===== src/rtl/playseq_gravador_if.sv =====
// playseq_gravador_if -- signal bundle between the game datapath and the
// sequence recorder.
//
// Signals (direction seen from the recorder, i.e. the slave modport):
//   iniciar      in   start a new recording (level, honoured in INICIAL)
//   encerrar     in   end recording early (level, honoured in ESPERA)
//   botoes       in   [3:0] synchronized player buttons
//   rd_endereco  in   [3:0] read address
//   rd_dado      out  [3:0] registered read data (1-cycle latency)
//   comprimento  out  [3:0] index of the last stored entry
//   valida       out  a complete recorded sequence is stored
//   gravando     out  recording in progress (ESPERA or SOLTA)
//   pronto       out  one-cycle pulse when a recording completes
//   erro_jogada  out  one-cycle pulse on a non-one-hot press
//   timeout      out  one-cycle pulse when the idle limit expires
//   db_estado    out  [3:0] state code for debug
interface playseq_gravador_if;
    logic       iniciar;
    logic       encerrar;
    logic [3:0] botoes;
    logic [3:0] rd_endereco;
    logic [3:0] rd_dado;
    logic [3:0] comprimento;
    logic       valida;
    logic       gravando;
    logic       pronto;
    logic       erro_jogada;
    logic       timeout;
    logic [3:0] db_estado;

    // Game datapath / test driver side.
    modport master (
        output iniciar, encerrar, botoes, rd_endereco,
        input  rd_dado, comprimento, valida, gravando, pronto,
               erro_jogada, timeout, db_estado
    );

    // Recorder side.
    modport slave (
        input  iniciar, encerrar, botoes, rd_endereco,
        output rd_dado, comprimento, valida, gravando, pronto,
               erro_jogada, timeout, db_estado
    );
endinterface


===== src/rtl/playseq_gravador.sv =====
// playseq_gravador -- records a sequence of up to 16 button presses into a
// 16x4 array and exposes it through a registered read port.
//
// Ports:
//   clock  in   single clock, rising edge
//   clr    in   synchronous active-low reset
//   bus    playseq_gravador_if.slave (see the interface file for signals)
//
// Parameters:
//   TIMEOUT_M  idle cycles in ESPERA before the recording is closed
//   TIMEOUT_N  width of the idle counter (2**TIMEOUT_N >= TIMEOUT_M)
//
// Optional feature: define PLAYSEQ_GRAVADOR_TIMEOUT_EN to build the idle
// counter. Without it, timeout is tied low and ESPERA waits indefinitely.
//
// The storage array is deliberately not reset; valida=0 marks it unusable.
module playseq_gravador #(
    parameter int TIMEOUT_M = 5000,
    parameter int TIMEOUT_N = 13
) (
    input  logic                clock,
    input  logic                clr,
    playseq_gravador_if.slave   bus
);

    if ((2 ** TIMEOUT_N) < TIMEOUT_M) begin : g_bad_timeout_cfg
        $error("playseq_gravador: TIMEOUT_N too narrow for TIMEOUT_M");
    end

    typedef enum logic [1:0] {
        INICIAL = 2'd0,
        ESPERA  = 2'd1,
        SOLTA   = 2'd2,
        FIM     = 2'd3
    } estado_t;

    estado_t    estado;
    logic [3:0] ptr;
    logic       full;
    logic       prev;
    logic       valida;
    logic [3:0] comprimento;
    logic       pronto;
    logic       erro_jogada;
    logic [3:0] rd_dado;
    logic [3:0] mem [16];

    logic       edge_press;
    logic       mem_we;
    logic       tmo_hit;

    function automatic logic is_onehot(input logic [3:0] b);
        return (b != 4'd0) && ((b & (b - 4'd1)) == 4'd0);
    endfunction

    // A press is the rising edge of "any button"; prev tracks it in every
    // state so a button already held when ESPERA is entered is not an edge.
    assign edge_press = (|bus.botoes) & ~prev;
    assign mem_we     = clr && (estado == ESPERA) && edge_press
                        && is_onehot(bus.botoes);

`ifdef PLAYSEQ_GRAVADOR_TIMEOUT_EN
    localparam logic [TIMEOUT_N-1:0] TMO_LAST = TIMEOUT_N'(TIMEOUT_M - 1);

    logic [TIMEOUT_N-1:0] tmo_cnt;
    logic                 timeout_q;

    // Held at zero outside ESPERA, so every entry into ESPERA starts from 0.
    always_ff @(posedge clock) begin
        if (!clr) begin
            tmo_cnt   <= '0;
            timeout_q <= 1'b0;
        end else begin
            timeout_q <= (estado == ESPERA) && !edge_press && tmo_hit;
            if (estado != ESPERA || edge_press)
                tmo_cnt <= '0;
            else
                tmo_cnt <= tmo_cnt + 1'b1;
        end
    end

    assign tmo_hit     = (tmo_cnt == TMO_LAST);
    assign bus.timeout = timeout_q;
`else
    assign tmo_hit     = 1'b0;
    assign bus.timeout = 1'b0;
`endif

    // Control FSM: pronto/valida/comprimento are loaded on the transition
    // into FIM, so pronto is high exactly while db_estado reads FIM.
    always_ff @(posedge clock) begin
        if (!clr) begin
            estado      <= INICIAL;
            ptr         <= 4'd0;
            full        <= 1'b0;
            prev        <= 1'b0;
            valida      <= 1'b0;
            comprimento <= 4'd0;
            pronto      <= 1'b0;
            erro_jogada <= 1'b0;
        end else begin
            prev        <= |bus.botoes;
            pronto      <= 1'b0;
            erro_jogada <= 1'b0;
            case (estado)
                INICIAL: begin
                    if (bus.iniciar) begin
                        ptr    <= 4'd0;
                        full   <= 1'b0;
                        valida <= 1'b0;
                        estado <= ESPERA;
                    end
                end
                ESPERA: begin
                    // A press wins over encerrar/timeout in the same cycle.
                    if (edge_press) begin
                        if (is_onehot(bus.botoes)) begin
                            if (ptr == 4'd15)
                                full <= 1'b1;
                            else
                                ptr <= ptr + 4'd1;
                        end else begin
                            erro_jogada <= 1'b1;
                        end
                        estado <= SOLTA;
                    end else if (bus.encerrar || tmo_hit) begin
                        // full is never set while in ESPERA, so ptr is the
                        // entry count here.
                        if (ptr != 4'd0) begin
                            estado      <= FIM;
                            pronto      <= 1'b1;
                            valida      <= 1'b1;
                            comprimento <= ptr - 4'd1;
                        end else begin
                            estado <= INICIAL;
                            valida <= 1'b0;
                        end
                    end
                end
                SOLTA: begin
                    if (bus.botoes == 4'd0) begin
                        if (full) begin
                            estado      <= FIM;
                            pronto      <= 1'b1;
                            valida      <= 1'b1;
                            comprimento <= 4'd15;
                        end else begin
                            estado <= ESPERA;
                        end
                    end
                end
                FIM: begin
                    estado <= INICIAL;
                end
                default: begin
                    estado <= INICIAL;
                end
            endcase
        end
    end

    // Storage write: no reset on the array contents.
    always_ff @(posedge clock) begin
        if (mem_we)
            mem[ptr] <= bus.botoes;
    end

    // Registered read; a same-cycle write to the same address returns the
    // old word because both use non-blocking updates.
    always_ff @(posedge clock) begin
        if (!clr)
            rd_dado <= 4'd0;
        else
            rd_dado <= mem[bus.rd_endereco];
    end

    assign bus.rd_dado     = rd_dado;
    assign bus.comprimento = comprimento;
    assign bus.valida      = valida;
    assign bus.gravando    = (estado == ESPERA) || (estado == SOLTA);
    assign bus.pronto      = pronto;
    assign bus.erro_jogada = erro_jogada;
    assign bus.db_estado   = {2'b00, estado};

endmodule

===== src/flat_wrapper.sv =====
// flat-port wrapper written by rule: the top's interface ports become plain ports
module playseq_gravador_flat 
#(
    parameter int TIMEOUT_M = 5000,
    parameter int TIMEOUT_N = 13
)
  (clock, clr, bus_iniciar, bus_encerrar, bus_botoes, bus_rd_endereco, bus_rd_dado, bus_comprimento, bus_valida, bus_gravando, bus_pronto, bus_erro_jogada, bus_timeout, bus_db_estado);
  playseq_gravador_if bus_i ();
  input  logic clock;
  input  logic clr;
  input wire logic [$bits(bus_i.iniciar)-1:0] bus_iniciar;
  input wire logic [$bits(bus_i.encerrar)-1:0] bus_encerrar;
  input wire logic [$bits(bus_i.botoes)-1:0] bus_botoes;
  input wire logic [$bits(bus_i.rd_endereco)-1:0] bus_rd_endereco;
  output wire logic [$bits(bus_i.rd_dado)-1:0] bus_rd_dado;
  output wire logic [$bits(bus_i.comprimento)-1:0] bus_comprimento;
  output wire logic [$bits(bus_i.valida)-1:0] bus_valida;
  output wire logic [$bits(bus_i.gravando)-1:0] bus_gravando;
  output wire logic [$bits(bus_i.pronto)-1:0] bus_pronto;
  output wire logic [$bits(bus_i.erro_jogada)-1:0] bus_erro_jogada;
  output wire logic [$bits(bus_i.timeout)-1:0] bus_timeout;
  output wire logic [$bits(bus_i.db_estado)-1:0] bus_db_estado;
  assign bus_i.iniciar = bus_iniciar;
  assign bus_i.encerrar = bus_encerrar;
  assign bus_i.botoes = bus_botoes;
  assign bus_i.rd_endereco = bus_rd_endereco;
  assign bus_rd_dado = bus_i.rd_dado;
  assign bus_comprimento = bus_i.comprimento;
  assign bus_valida = bus_i.valida;
  assign bus_gravando = bus_i.gravando;
  assign bus_pronto = bus_i.pronto;
  assign bus_erro_jogada = bus_i.erro_jogada;
  assign bus_timeout = bus_i.timeout;
  assign bus_db_estado = bus_i.db_estado;
  playseq_gravador #(.TIMEOUT_M(TIMEOUT_M), .TIMEOUT_N(TIMEOUT_N)) u_core (.clock(clock), .clr(clr), .bus(bus_i));
endmodule

===== config.mk =====
export PLATFORM = asap7
export DESIGN_NAME = playseq_gravador_flat
export DESIGN_NICKNAME = d
export VERILOG_FILES = /design/src/rtl/playseq_gravador_if.sv /design/src/rtl/playseq_gravador.sv /design/src/flat_wrapper.sv
export SDC_FILE = /design/constraint.sdc
export NUM_CORES = 1
export LEC_CHECK = 0
export BUFFER_PORTS_ARGS = -buffer_cell BUFx2_ASAP7_75t_R
export CAP_MARGIN = 15
export CORE_MARGIN = 1
export CORE_UTILIZATION = 44
export CORNER = BC
export DETAILED_ROUTE_END_ITERATION = 10
export HOLD_SLACK_MARGIN = 6.0
export PLACE_DENSITY = 0.64
export REMOVE_ABC_BUFFERS = 1
export SYNTH_ARGS = -nofsm -noshare
export SYNTH_HDL_FRONTEND = slang
export SYNTH_SLANG_ARGS = --single-unit

===== constraint.sdc =====
# times in ps, capacitances in fF
create_clock -name clock -period 185 [get_ports clock]
set_input_delay 27.75 -clock clock [delete_from_list [all_inputs] [get_ports clock]]
set_output_delay 27.75 -clock clock [all_outputs]
set_load 5 [all_outputs]

# ---- After elaboration in Yosys (flattened, before gate mapping)
# Memory sizes are Yosys's and may differ from the RTL's. A register that Yosys moved wholly into a read port is not among the register bits.
# Cells that the tools add are included.
dict set report classes {
  add_sub_neg 3
  multipliers 0
  div_mod_pow 0
  order_cmp 0
  n_eq_ne 15
  shifts 0
  n_mux 37
  n_bitwise 3
  reduce_logical 21
}
# operator n
set ops {}
lappend ops {{4-bit two-way mux} 9}
lappend ops {{1-bit two-way mux} 16}
lappend ops {{4-bit one-hot mux with 2 select lines} 2}
lappend ops {{2-bit != test (second input constant)} 7}
lappend ops {{2-bit two-way mux} 6}
lappend ops {{6-bit AND reduction} 2}
lappend ops {{5-bit AND reduction} 2}
lappend ops {{4-bit logical NOT} 2}
lappend ops {{2-bit one-hot mux with 4 select lines} 1}
lappend ops {{4-bit nonzero test} 2}
lappend ops {{4-bit by 1-bit subtractor with 4-bit output (second input constant)} 2}
lappend ops {{2-bit by 1-bit != test with 1-bit output (second input constant)} 3}
lappend ops {{3-bit AND reduction} 2}
lappend ops {{4-bit by 1-bit adder with 4-bit output (second input constant)} 1}
lappend ops {{4-bit bitwise AND} 1}
lappend ops {{2-bit == test (second input constant)} 2}
lappend ops {{4-bit == test (second input constant)} 1}
lappend ops {{1-bit logical AND} 4}
lappend ops {{1-bit one-hot mux with 2 select lines} 2}
lappend ops {{2-bit nonzero test} 2}
lappend ops {{4-bit OR reduction} 1}
lappend ops {{3-bit by 2-bit != test with 1-bit output (second input constant)} 1}
lappend ops {{1-bit one-hot mux with 3 select lines} 1}
lappend ops {{3-bit nonzero test} 1}
lappend ops {{6 further kinds} 6}
dict set report totals {
  regBits 15
  latch_bits 0
  ram_bits 64
  romBits 0
  input_bits 12
  output_inout_bits 17
  memories 1
}
# memory words word_bits rd rd_ports_with_merged_regs wr line
set memory_table {}
lappend memory_table {u_core.mem 16 4 1 1 1 playseq_gravador.sv:46} ;# logic [3:0] mem [16];

# ---- Logic depth before layout (Yosys ltp)
# Gate-level depths: netlist of run 1.
dict set report depth {
  depth_word 7
  depth_mapped 8
  ltp_nobuf 5
}

# ---- Worst setup path before layout of run 1
# Ideal clock, no wire load.
dict set report synth_path {
  kind {reg-to-reg}
  start {register u_core.estado[1]}
  end {register u_core.comprimento[1] (netlist: u_core.bus.comprimento[1])}
  arrival_time_ps 181.2
  path_slack_ps -6.3
  stages_incl_launch_ff 8
  path_buffers 2
  cell_sequence {DFFHQNx1 > BUFx2 > INVx1 > BUFx2 > OR4x1 > OR2x2 > AO21x1 > OA211x2}
}
dict set report synth_between {
  elab_chain_len 3
}
# element line
set synth_lines {}
lappend synth_lines {{start, declared} playseq_gravador.sv:37} ;# estado_t estado;
lappend synth_lines {{start signal, assigned} playseq_gravador.sv:93} ;# estado <= INICIAL;
lappend synth_lines {{start signal, assigned} playseq_gravador.sv:111} ;# estado <= ESPERA;
lappend synth_lines {{start signal, assigned} playseq_gravador.sv:125} ;# estado <= SOLTA;
lappend synth_lines {{2-bit by 1-bit == test with 1-bit output / 2-bit == test (equally long branches)} playseq_gravador.sv:105} ;# case (estado)
lappend synth_lines {{2-bit != test (no source line), or another cell as far along} -}
lappend synth_lines {{6-bit AND reduction (no source line)} -}
lappend synth_lines {{end signal, assigned} playseq_gravador.sv:133} ;# comprimento <= ptr - 4'd1;
lappend synth_lines {{end, declared} playseq_gravador.sv:42} ;# logic [3:0] comprimento;
# Several ways; a longest one is shown, not always the timed one.
# A chain may end at the register's enable or synchronous reset.

# ---- Worst setup path in the final report of run 1
dict set report layout_path {
  start {register u_core.estado[0]}
  end {output port bus_gravando}
}
dict set report layout_between {
  elab_chain_len 2
}
# element line
set layout_lines {}
lappend layout_lines {{2-bit by 1-bit == test with 1-bit output / 2-bit == test (equally long branches)} playseq_gravador.sv:180} ;# assign bus.gravando = (estado == ESPERA) || (estado == SOLTA);
lappend layout_lines {{1-bit logical OR *} playseq_gravador.sv:180}
lappend layout_lines {{end, declared} flat_wrapper.sv:18} ;# output wire logic [$bits(bus_i.gravando)-1:0] bus_gravando;
# Every way passes the cells marked *; elsewhere a longest branch is shown, timed or not.

==> results.sh, run 1 <==
export IMPL_setup_viol=0
export IMPL_drive_above_1_share_pct=35.3
export IMPL_num_vias=4773
export IMPL_syn_to_final_growth_pct=14.1
export IMPL_max_freq_mhz=5610
export IMPL_cts_sinks=83
export IMPL_final_hold_viol_count=0
export IMPL_crit_type="reg2out"
export IMPL_diodes=0
export IMPL_power_frac_seq_pct=48.5
export IMPL_grt_pass1_vias=4253
export IMPL_wirelength_um=1400
export IMPL_rows=44
export IMPL_clockBufferDepth=2
export IMPL_ant_nets=0
export IMPL_worstSkewPairLatency_ps=48
export IMPL_powerDensity_nw_per_um2=19900
export IMPL_syn_avg_cell_area_um2=0.122
export IMPL_cts_tree="done"
export IMPL_async_flop_share_pct=0
export IMPL_synth_cells=522
export IMPL_worst_slew_pin_slew_ps=57.5
export IMPL_end_kind="output pin"
export IMPL_netSwitchingPower_mw=0.353
export IMPL_finalCriticalPeriod_ps=178
export IMPL_top_layer_used="M5"
export IMPL_synthFlopType="DFFHQNx1"
export IMPL_grt_max_degree=31
export IMPL_internal_power_mw=1.09
export IMPL_p_sw_share_pct=24.4
export IMPL_gp_congestion=0.558
export IMPL_wl_m3_um=694
export IMPL_drv_slew=0
export IMPL_path_max_fanout=5
export IMPL_clk_pin_slew_worst_paths_ps=19
export IMPL_irDropWorstVdd_mv=5.38
export IMPL_drtIter0Drc=135
export IMPL_synth_distinct_cells=33
export IMPL_placed_cells=648
export IMPL_wirelength_m2_um=560
export IMPL_die_y_um=14.0
export IMPL_cts_root_buf="BUFx4"
export IMPL_rsz0062_at_grt="no"
export IMPL_ys_seq_area_share_pct=38.1
export IMPL_hold_path_class="in2reg"
export IMPL_yosysWarnings=1
export IMPL_initial_core_util_pct=44.6
export IMPL_core_area_um2=142
export IMPL_dp_hpwl_um=1060
export IMPL_cts_buffers=9
export IMPL_drc=0
export IMPL_gr_total_overflow=0
export IMPL_final_common_cell="DFFHQNx1"
export IMPL_cp_start_kind="flip-flop"
export IMPL_design_area_um2=72.6
export IMPL_grt_pass1_wl_um=2190
export IMPL_power_mw=1.45
export IMPL_cap_violations=0
export IMPL_htree_levels=3
export IMPL_slew_limit_headroom_pct=82.0
export IMPL_drtPass1Iterations=3
export IMPL_combPwrFrac_pct=14.1
export IMPL_fin_cells=672
export IMPL_wl_m4_um=122
export IMPL_min_period_over_period_pct=96.4
export IMPL_clock_skew_ps=3.37
export IMPL_wire_per_inst_um=2.08
export IMPL_synth_seq_cells=83
export IMPL_final_cell_mix="83 x DFFHQNx1, 71 x INVx1, 57 x AO21x1"
export IMPL_p_leak_nw=50.8
export IMPL_placed_area_um2=69.5
export IMPL_clkPwrFrac_pct=37.4
export IMPL_die_x_um=14.0
export IMPL_track_usage_pct=8.99
export IMPL_place_port_buffers=25
export IMPL_status="finished, final reports clean"
export IMPL_die_area_um2=197
export IMPL_avgViaCountPerCell=7.10
export IMPL_crit_required_ps=157
export IMPL_nets=591
export IMPL_syn_area_um2=63.6
export IMPL_arrival_ps=151
export IMPL_io_pins=29
==> layer usage <==
| layer | vias up | global-route usage (%) |
|---|---|---|
| M4 | 26 | 2.30 |
| M6 | 0 | 0 |
| M1 | 1901 | - |
| M7 | - | 0 |
| M5 | 0 | 2.38 |
| M3 | 224 | 18.2 |
| M2 | 2622 | 20.7 |
==> worst max-delay path: stages (launching register included) <==
cell      delay [ps]
DFFHQNx1          43
BUFx6f            16
XOR2x2            24
BUFx2             19
==> power groups by stage <==
stage / Clock [mW] / Sequential, mW / Combinational [mW]
detailed placement: 0 / 0.729 / 0.195
CTS: 0.545 / 0.702 / 0.198
global placement: 0 / 0.729 / 0.194
floorplan: 0 / 0.732 / 0.111
finish: 0.541 / 0.702 / 0.204
global route: 0.562 / 0.702 / 0.212
==> through the flow <==
stage | worst slack (ps) | setup TNS [ps] | hold slack, ps | util [%]
2_1_floorplan | -205 | -12621 | 27.3 | -
3_3_place_gp | -11.8 | -459 | 35.9 | 48.8
3_5_place_dp | -13.8 | -537 | 36.1 | 48.8
4_1_cts | 0.229 | 0 | 9.94 | 50.6
5_1_grt | 0.653 | 0 | 9.39 | 51.0
6_report | 6.71 | 0 | 10.9 | 51.0
==> Yosys cell counts, types with 2 or more instances <==
cell type	count	share of area, %
NAND2x1	46	6.3
OR2x2	3	0.41
BUFx2	28	3.2
AO32x1	4	0.73
OR3x1	15	2.1
OA21x2	49	7.9
AND4x1	4	0.64
OA211x2	31	5.7
NOR2x1	14	1.9
XNOR2x2	3	0.76
OR4x1	3	0.48
BUFx3	5	0.69
AO21x1	57	7.8
AO211x2	3	1.1
BUFx6f	6	1.4
OAI21x1	5	0.92
AOI21x1	17	3.1
INVx1	71	4.9
DFFHQNx1	83	38
AND3x1	37	5.1
AND2x2	12	1.7
OR5x1	13	2.4
AOI211x1	2	0.55
AO221x1	2	0.46
==> cell families (layout without fill, tap and decap cells) <==
group                     count (synthesis)  count (layout)  share of synthesized area [%]
AOI/OAI and AO/OA                       173             173                           28.9
and+or+nand+nor                         150             150                           21.6
buffers and inverters                   111             171                           10.3
DFF                                      83              83                           38.1
xor gates and xnor gates                  4               4                           1.01
other                                     1               3                         0.0688
==> state kept, by name, summed over array words and instances, names as in the netlist <==
signal                  cells
u_core.bus.comprimento      4
u_core.bus.erro_jogada      1
u_core.bus.pronto           1
u_core.bus.rd_dado          4
u_core.bus.valida           1
u_core.estado               2
u_core.full                 1
u_core.mem                 64
u_core.prev                 1
u_core.ptr                  4
==> worst paths after layout <==
path,startpoint,endpoint,slack [ps],cells after the start
worst min register to register,u_core.mem[4][3]$_DFFE_PP_,u_core.mem[4][3]$_DFFE_PP_,36,1
worst min-delay path,clr,u_core.bus.erro_jogada$_SDFF_PN0_,11,3
worst max register to register,u_core.estado[1]$_SDFFE_PN0P_,u_core.mem[15][0]$_DFFE_PP_,9,6
worst max-delay path,u_core.estado[0]$_SDFFE_PN0P_,bus_gravando,7,3
==> final cells by class <==
cell class              count  area (µm²)
fillers                   762        69.8
multi-input cells         327        32.8
flip-flops and latches     83        24.2
repair buffers             83        7.45
inverters                  72        3.19
well taps                  88        2.57
clock buffers              15        2.17
tie cells                   3       0.131
clock inverters             1      0.0729
==> timing repair <==
action | 4_1_cts | 5_1_grt
hold buffers | 1 | 0
resized for setup | 0 | 3
setup buffers | 2 | 5
setup endpoints to repair | 2 | 2
hold endpoints to repair | 3 | 0
Power figures use the tool's default switching activity.
==> inputs of run 2 (changes only) <==
ABC_AREA = 1   (was default)
==> run 2 against run 1 <==
- the run now ends with negative setup slack unresolved
- cell count up 17%
- critical path depth up 6
- worst setup slack worse by 8.7 ps
- die area up 17%
- clock power down 19%
- worst hold slack worse by 2.2 ps
- first-iteration DRC count down 46%
- wire length up 9.1%
- sequential share of layout area down 5.2 points
- largest cell class unchanged
- largest power group unchanged
==> results.sh, run 2 <==
export IMPL_status="complete, but fails checks"
export IMPL_violations="negative setup slack"
export IMPL_grt_pass1_vias=5053
export IMPL_place_port_buffers=25
export IMPL_rsz0062_at_grt="yes"
export IMPL_final_cell_mix="95 x INVx1, 83 x DFFHQNx1, 79 x NAND2x1, 79 x OAI21x1, 55 x NAND3x1"
export IMPL_synth_top_area_share_pct=31.7
export IMPL_rr_startpoint="u_core.estado[0]$_SDFFE_PN0P_"
export IMPL_gp_congestion=0.568
export IMPL_max_freq_mhz=5350
export IMPL_internal_power_mw=1.02
export IMPL_htree_levels=3
export IMPL_ys_seq_area_share_pct=31.7
export IMPL_fin_ws_ps=-1.99
export IMPL_synth_distinct_cells=31
export IMPL_setup_viol=6
export IMPL_avgViaCountPerCell=6.57
export IMPL_die_y_um=15.2
export IMPL_combPwrFrac_pct=21.1
export IMPL_slew_limit_headroom_pct=80.3
export IMPL_yosys_top_cells_count="98 x INVx1, 83 x DFFHQNx1, 82 x NAND2x1, 79 x OAI21x1, 55 x NAND3x1"
export IMPL_cap_violations=0
export IMPL_endpoint="u_core.mem[0][1]$_DFFE_PP_"
export IMPL_crit_chain="BUFx3 -> NOR2x2 -> NAND3x2 -> NOR2x2 -> BUFx6f -> BUFx6f -> NAND2x2 -> NAND2x1 -> OAI21x1"
export IMPL_r2r_setup_slack_ps=-2
export IMPL_cp_start_kind="flip-flop"
export IMPL_cts_sinks=83
export IMPL_syn_to_final_growth_pct=12.7
export IMPL_regMostFlops="u_core.mem"
export IMPL_initial_core_util_pct=44.9
export IMPL_wirelength_um=1530
export IMPL_cp_top_family="simple AND/OR/NAND/NOR gates"
export IMPL_netSwitchingPower_mw=0.443
export IMPL_grt_max_degree=38
export IMPL_synthFlopType="DFFHQNx1"
export IMPL_gr_total_overflow=0
export IMPL_powerDensity_nw_per_um2=16900
export IMPL_p_sw_share_pct=30.4
export IMPL_drive_above_1_share_pct=27.1
export IMPL_dp_hpwl_um=1120
export IMPL_crit_type="reg2reg"
export IMPL_drtPass1Iterations=4
export IMPL_min_period_over_period_pct=101
export IMPL_num_vias=5146
export IMPL_die_area_um2=230
export IMPL_cts_buffers=9
export IMPL_synth_cells=607
export IMPL_hold_path_class="in2reg"
export IMPL_cpMaxStageDelayCell="DFFHQNx1"
export IMPL_placed_cells=751
export IMPL_path_max_fanout=8
export IMPL_syn_avg_cell_area_um2=0.126
export IMPL_syn_area_um2=76.4
export IMPL_cp_slowest_stage_delay_ps=42
export IMPL_drc=0
export IMPL_clkPwrFrac_pct=30.1
export IMPL_largest_register_ffs=64
export IMPL_end_kind="flip-flop"
export IMPL_worstSkewPairLatency_ps=49
export IMPL_clockBufferDepth=2
export IMPL_synth_top_area_cell="DFFHQNx1"
export IMPL_rr_worst_depth=9
export IMPL_worst_slew_pin_slew_ps=63.0
export IMPL_diodes=0
export IMPL_crit_required_ps=222
export IMPL_pre_cts_slack_ps=-15.7
export IMPL_wire_per_inst_um=1.95
export IMPL_synth_area_leaders="DFFHQNx1 32%, OAI21x1 12%, NAND3x1 12%"
export IMPL_synth_seq_cells=83
export IMPL_hold_path_depth=4
export IMPL_power_frac_seq_pct=48.9
export IMPL_yosysWarnings=1
export IMPL_finalCriticalPeriod_ps=187
export IMPL_ant_nets=0
export IMPL_cts_root_buf="BUFx4"
export IMPL_nets=694
export IMPL_grt_pass1_wl_um=2470
export IMPL_drtIter0Drc=73
export IMPL_core_area_um2=170
export IMPL_clk_pin_slew_worst_paths_ps=18
export IMPL_io_pins=29
export IMPL_die_x_um=15.2
export IMPL_clock_skew_ps=3.57
export IMPL_final_hold_viol_count=0
export IMPL_final_common_cell="INVx1"
export IMPL_p_leak_nw=56.8
export IMPL_track_usage_pct=8.51
export IMPL_rows=48
export IMPL_timing_rr_end="u_core.mem[0][1]$_DFFE_PP_"
export IMPL_irDropWorstVdd_mv=4.64
export IMPL_async_flop_share_pct=0
export IMPL_fin_cells=783
export IMPL_yosysMostFrequentCell="INVx1"
export IMPL_timing_critical_path_from="u_core.estado[0]$_SDFFE_PN0P_"
export IMPL_cts_tree="done"
export IMPL_crit_buf_inv=3
export IMPL_path_depth=9
export IMPL_arrival_ps=224
export IMPL_drv_slew=0
-- run 2: power by group through the flow --
stage | combinational, mW | sequential, mW | clock [mW]
finish | 0.307 | 0.713 | 0.439
global route | 0.321 | 0.714 | 0.459
CTS | 0.301 | 0.713 | 0.440
detailed placement | 0.295 | 0.741 | 0
global placement | 0.293 | 0.740 | 0
floorplan | 0.198 | 0.741 | 0
-- run 2: layout make-up --
cell class              instances  area [µm²]
clock buffers                  13        1.41
clock inverters                 3       0.248
fillers                       880        84.0
inverters                     100        4.49
multi-input cells             386        43.4
flip-flops and latches         83        24.2
well taps                      96        2.80
tie cells                       3       0.131
repair buffers                 99        9.42
-- run 2: stage by stage --
| step | hold slack (ps) | util [%] | cell area, µm² | power (mW) | TNS [ps] |
|---|---|---|---|---|---|
| final | 8.69 | 50.6 | 86.1 | 1.46 | -6.28 |
| after detailed placement | 35.1 | 48.4 | 82.2 | 1.04 | -408 |
| after CTS | 6.89 | 50.1 | 85.1 | 1.45 | -119 |
| after floorplan | 28.1 | - | 71.8 | 0.939 | -3856 |
| after global routing | 6.06 | 50.6 | 86.1 | 1.49 | -238 |
| after global placement | 34.9 | 48.4 | 82.2 | 1.03 | -366 |
-- run 2: worst register-to-register path: stages, from the launching register on --
cell      delay (ps)
DFFHQNx1          42
BUFx3             16
NOR2x2            15
NAND3x2           20
NOR2x2            14
BUFx6f            19
BUFx6f            15
NAND2x2           17
NAND2x1           12
OAI21x1            7
-- run 2: worst min path at each step --
stage / from / endpoint
final: bus_encerrar / u_core.estado[1]$_SDFFE_PN0P_
after global routing: bus_encerrar / u_core.estado[1]$_SDFFE_PN0P_
after CTS: bus_encerrar / u_core.estado[1]$_SDFFE_PN0P_
after detailed placement: u_core.mem[3][3]$_DFFE_PP_ / u_core.mem[3][3]$_DFFE_PP_
after global placement: u_core.mem[3][0]$_DFFE_PP_ / u_core.mem[3][0]$_DFFE_PP_
after floorplan: bus_rd_endereco[3] / u_core.bus.rd_dado[2]$_SDFF_PN0_
-- run 2: cell families (layout without fill, tap and decap cells) --
kind of cell,after synthesis,after routing,synth area share (%)
XOR/XNOR,3,3,0.630
other,1,3,0.0573
AO/OA/AOI/OAI,182,182,25.8
flip-flops,83,83,31.7
AND/OR/NAND/NOR,201,201,30.0
buffers and inverters,137,215,11.9
-- run 2: layer usage --
layer  GRT usage [%]  vias to the layer above  wire, µm
M4              1.55                       28        87
M5              2.19                        0        29
M3              18.9                      202       834
M2              18.2                     2834       576
M7                 0                        -         0
M1                 -                     2082         -
M6                 0                        0         0
-- run 2: timing repair --
item | CTS | global route
pin swaps | 45 | 5
resized for setup | 9 | 11
hold buffers | 3 | 0
setup buffers | 9 | 6
hold endpoints to repair | 5 | 0
endpoints found under the setup margin | 23 | 66
==> inputs of run 3 (changes only) <==
REMOVE_ABC_BUFFERS = default   (was 1)
SETUP_SLACK_MARGIN = 20.0   (was default)
==> run 3 against run 2 <==
- sequential power about the same
- non-clock buffer count up 14
- cell count up 1.8%
- highest routed layer unchanged
- clock skew down 0.19 ps
- first-iteration DRC count up 59%
- the run still ends with negative setup slack unresolved
==> results.sh, run 3 (same netlist as run 2, synthesis figures left out) <==
export IMPL_netSwitchingPower_mw=0.462
export IMPL_design_area_um2=90.2
export IMPL_cts_sinks=83
export IMPL_violations="negative setup slack"
export IMPL_io_pins=29
export IMPL_grt_pass1_wl_um=2400
export IMPL_regMostFlops="u_core.mem"
export IMPL_p_leak_nw=62.0
export IMPL_multi_input_area_um2=43.8
export IMPL_drc=0
export IMPL_worstSkewPairLatency_ps=50
export IMPL_slew_limit_headroom_pct=75.8
export IMPL_avgViaCountPerCell=6.48
export IMPL_wirelength_um=1490
export IMPL_placed_area_um2=82.3
export IMPL_final_fill_count=880
export IMPL_ant_nets=0
export IMPL_cap_violations=0
export IMPL_status="complete, but fails checks"
export IMPL_cpMaxStageDelayCell="DFFHQNx2"
export IMPL_min_period_over_period_pct=105
export IMPL_die_x_um=15.2
export IMPL_path_max_fanout=2
export IMPL_nets=708
export IMPL_die_area_um2=230
export IMPL_final_cell_mix="94 x INVx1, 81 x DFFHQNx1, 79 x OAI21x1"
export IMPL_internal_power_mw=1.31
export IMPL_setup_viol=54
export IMPL_max_freq_mhz=5150
export IMPL_wl_m4_um=103
export IMPL_grt_pass1_vias=4960
export IMPL_cts_tree="done"
export IMPL_combPwrFrac_pct=19.8
export IMPL_irDropWorstVdd_mv=6.69
export IMPL_powerDensity_nw_per_um2=19700
export IMPL_crit_type="reg2out"
export IMPL_grt_max_degree=26
export IMPL_rsz0062_at_grt="yes"
export IMPL_drive_above_1_share_pct=29.8
export IMPL_power_frac_seq_pct=40.1
export IMPL_cts_buffers=9
export IMPL_crit_chain="INVx4 -> NOR2x2 -> BUFx6f -> INVx4 -> BUFx6f -> NAND2x2 -> BUFx6f"
export IMPL_wire_per_inst_um=1.86
export IMPL_cp_common_cell="BUFx6f"
export IMPL_largest_register_ffs=64
export IMPL_worst_slew_pin_slew_ps=77.6
export IMPL_drv_slew=0
export IMPL_top_layer_used="M5"
export IMPL_core_area_um2=170
export IMPL_htree_levels=3
export IMPL_fin_cells=797
export IMPL_crit_buf_inv=5
export IMPL_arrival_ps=167
export IMPL_final_common_cell="INVx1"
export IMPL_die_y_um=15.2
export IMPL_clockBufferDepth=2
export IMPL_clk_pin_slew_worst_paths_ps=20
export IMPL_p_sw_share_pct=26.0
export IMPL_cp_start_kind="flip-flop"
export IMPL_cp_top_family="buffers and inverters"
export IMPL_crit_required_ps=157
export IMPL_wl_m3_um=746
export IMPL_cts_root_buf="BUFx4"
export IMPL_num_vias=5163
export IMPL_syn_to_final_growth_pct=18.1
export IMPL_gr_total_overflow=0
export IMPL_fin_ws_ps=-9.32
export IMPL_placed_cells=749
export IMPL_place_port_buffers=25
export IMPL_gp_congestion=0.577
export IMPL_rows=48
export IMPL_clock_skew_ps=3.37
export IMPL_finalCriticalPeriod_ps=194
export IMPL_power_mw=1.78
export IMPL_dp_hpwl_um=1090
export IMPL_hold_path_class="in2reg"
export IMPL_end_kind="output pin"
export IMPL_wirelength_m2_um=592
export IMPL_drtPass1Iterations=4
export IMPL_cp_slowest_stage_delay_ps=49
export IMPL_track_usage_pct=8.23
export IMPL_finalSetupTns_ps=-148
export IMPL_drtIter0Drc=116
export IMPL_regArea_um2=24.2
export IMPL_pre_cts_slack_ps=-10.2
export IMPL_diodes=0
export IMPL_clkPwrFrac_pct=40.1
export IMPL_final_hold_viol_count=0
export IMPL_initial_core_util_pct=44.9
[run 3: cell types whose count changed in the layout (fill, tap and decap cells not counted), moves of 2 or more]
cell      change
NAND2x2       +2
AND2x4        +2
NAND2x1       -2
BUFx6f       +17
BUFx2         -3
DFFHQNx2      +2
AND2x2        -2
INVx3         -2
DFFHQNx1      -2
BUFx24        +4
NOR2x2        +3
NOR2x1        -3
[run 3: power by group through the flow]
| stage | clock network (mW) | registers, mW | logic, mW |
|---|---|---|---|
| 2_1_floorplan | 0 | 0.742 | 0.241 |
| 3_5_place_dp | 0 | 0.742 | 0.287 |
| 3_3_place_gp | 0 | 0.741 | 0.286 |
| 6_report | 0.713 | 0.713 | 0.352 |
| 5_1_grt | 0.735 | 0.713 | 0.366 |
| 4_1_cts | 0.718 | 0.713 | 0.335 |
[run 3: what timing repair did]
item / CTS / global route
setup buffers: 19 / 8
endpoints found under the setup margin: 78 / 80
gates resized for setup: 44 / 14
endpoints found under the hold margin: 5 / 0
cloned: 2 / 0
pin swaps: 14 / 17
hold buffers: 3 / 0
[run 3: worst reg2reg max path: cells and delay by family (launching register included)]
family,cells,stage delay [ps]
flops,1,49
compound gates,1,10
buf+inv,3,44
simple gates,5,79
[run 3: area by class of cell]
type / instances / share of cell area, %
tie: 3 / 0.145
inverter: 100 / 5.01
multi-input combinational: 386 / 48.6
clock inverter: 1 / 0.0808
timing repair buffer: 113 / 12.9
clock buffer: 15 / 3.35
sequential: 83 / 26.9
tap: 96 / 3.10
[run 3: per-stage QoR]
step | util, % | hold WS [ps]
detailed placement | 48.4 | 35.7
CTS | 52.2 | 8.60
global route | 53.1 | 8.17
finish | 53.1 | 10.6
global placement | 48.4 | 35.1
floorplan | - | 33.5
[run 3: final timing paths]
kind | cells past startpoint | start | slack [ps] | end
worst max-delay path | 7 | u_core.estado[1]$_SDFFE_PN0P_ | -9 | bus_gravando
worst min-delay path | 4 | bus_encerrar | 11 | u_core.estado[1]$_SDFFE_PN0P_
worst max register to register | 9 | u_core.estado[1]$_SDFFE_PN0P_ | -5 | u_core.mem[13][3]$_DFFE_PP_
worst min register to register | 1 | u_core.mem[3][1]$_DFFE_PP_ | 36 | u_core.mem[3][1]$_DFFE_PP_
[run 3: layer usage]
layer | vias up | GRT usage [%]
M1 | 2110 | -
M2 | 2820 | 19.1
M3 | 199 | 16.7
M4 | 34 | 1.50
M5 | 0 | 2.62
M6 | 0 | 0
M7 | - | 0
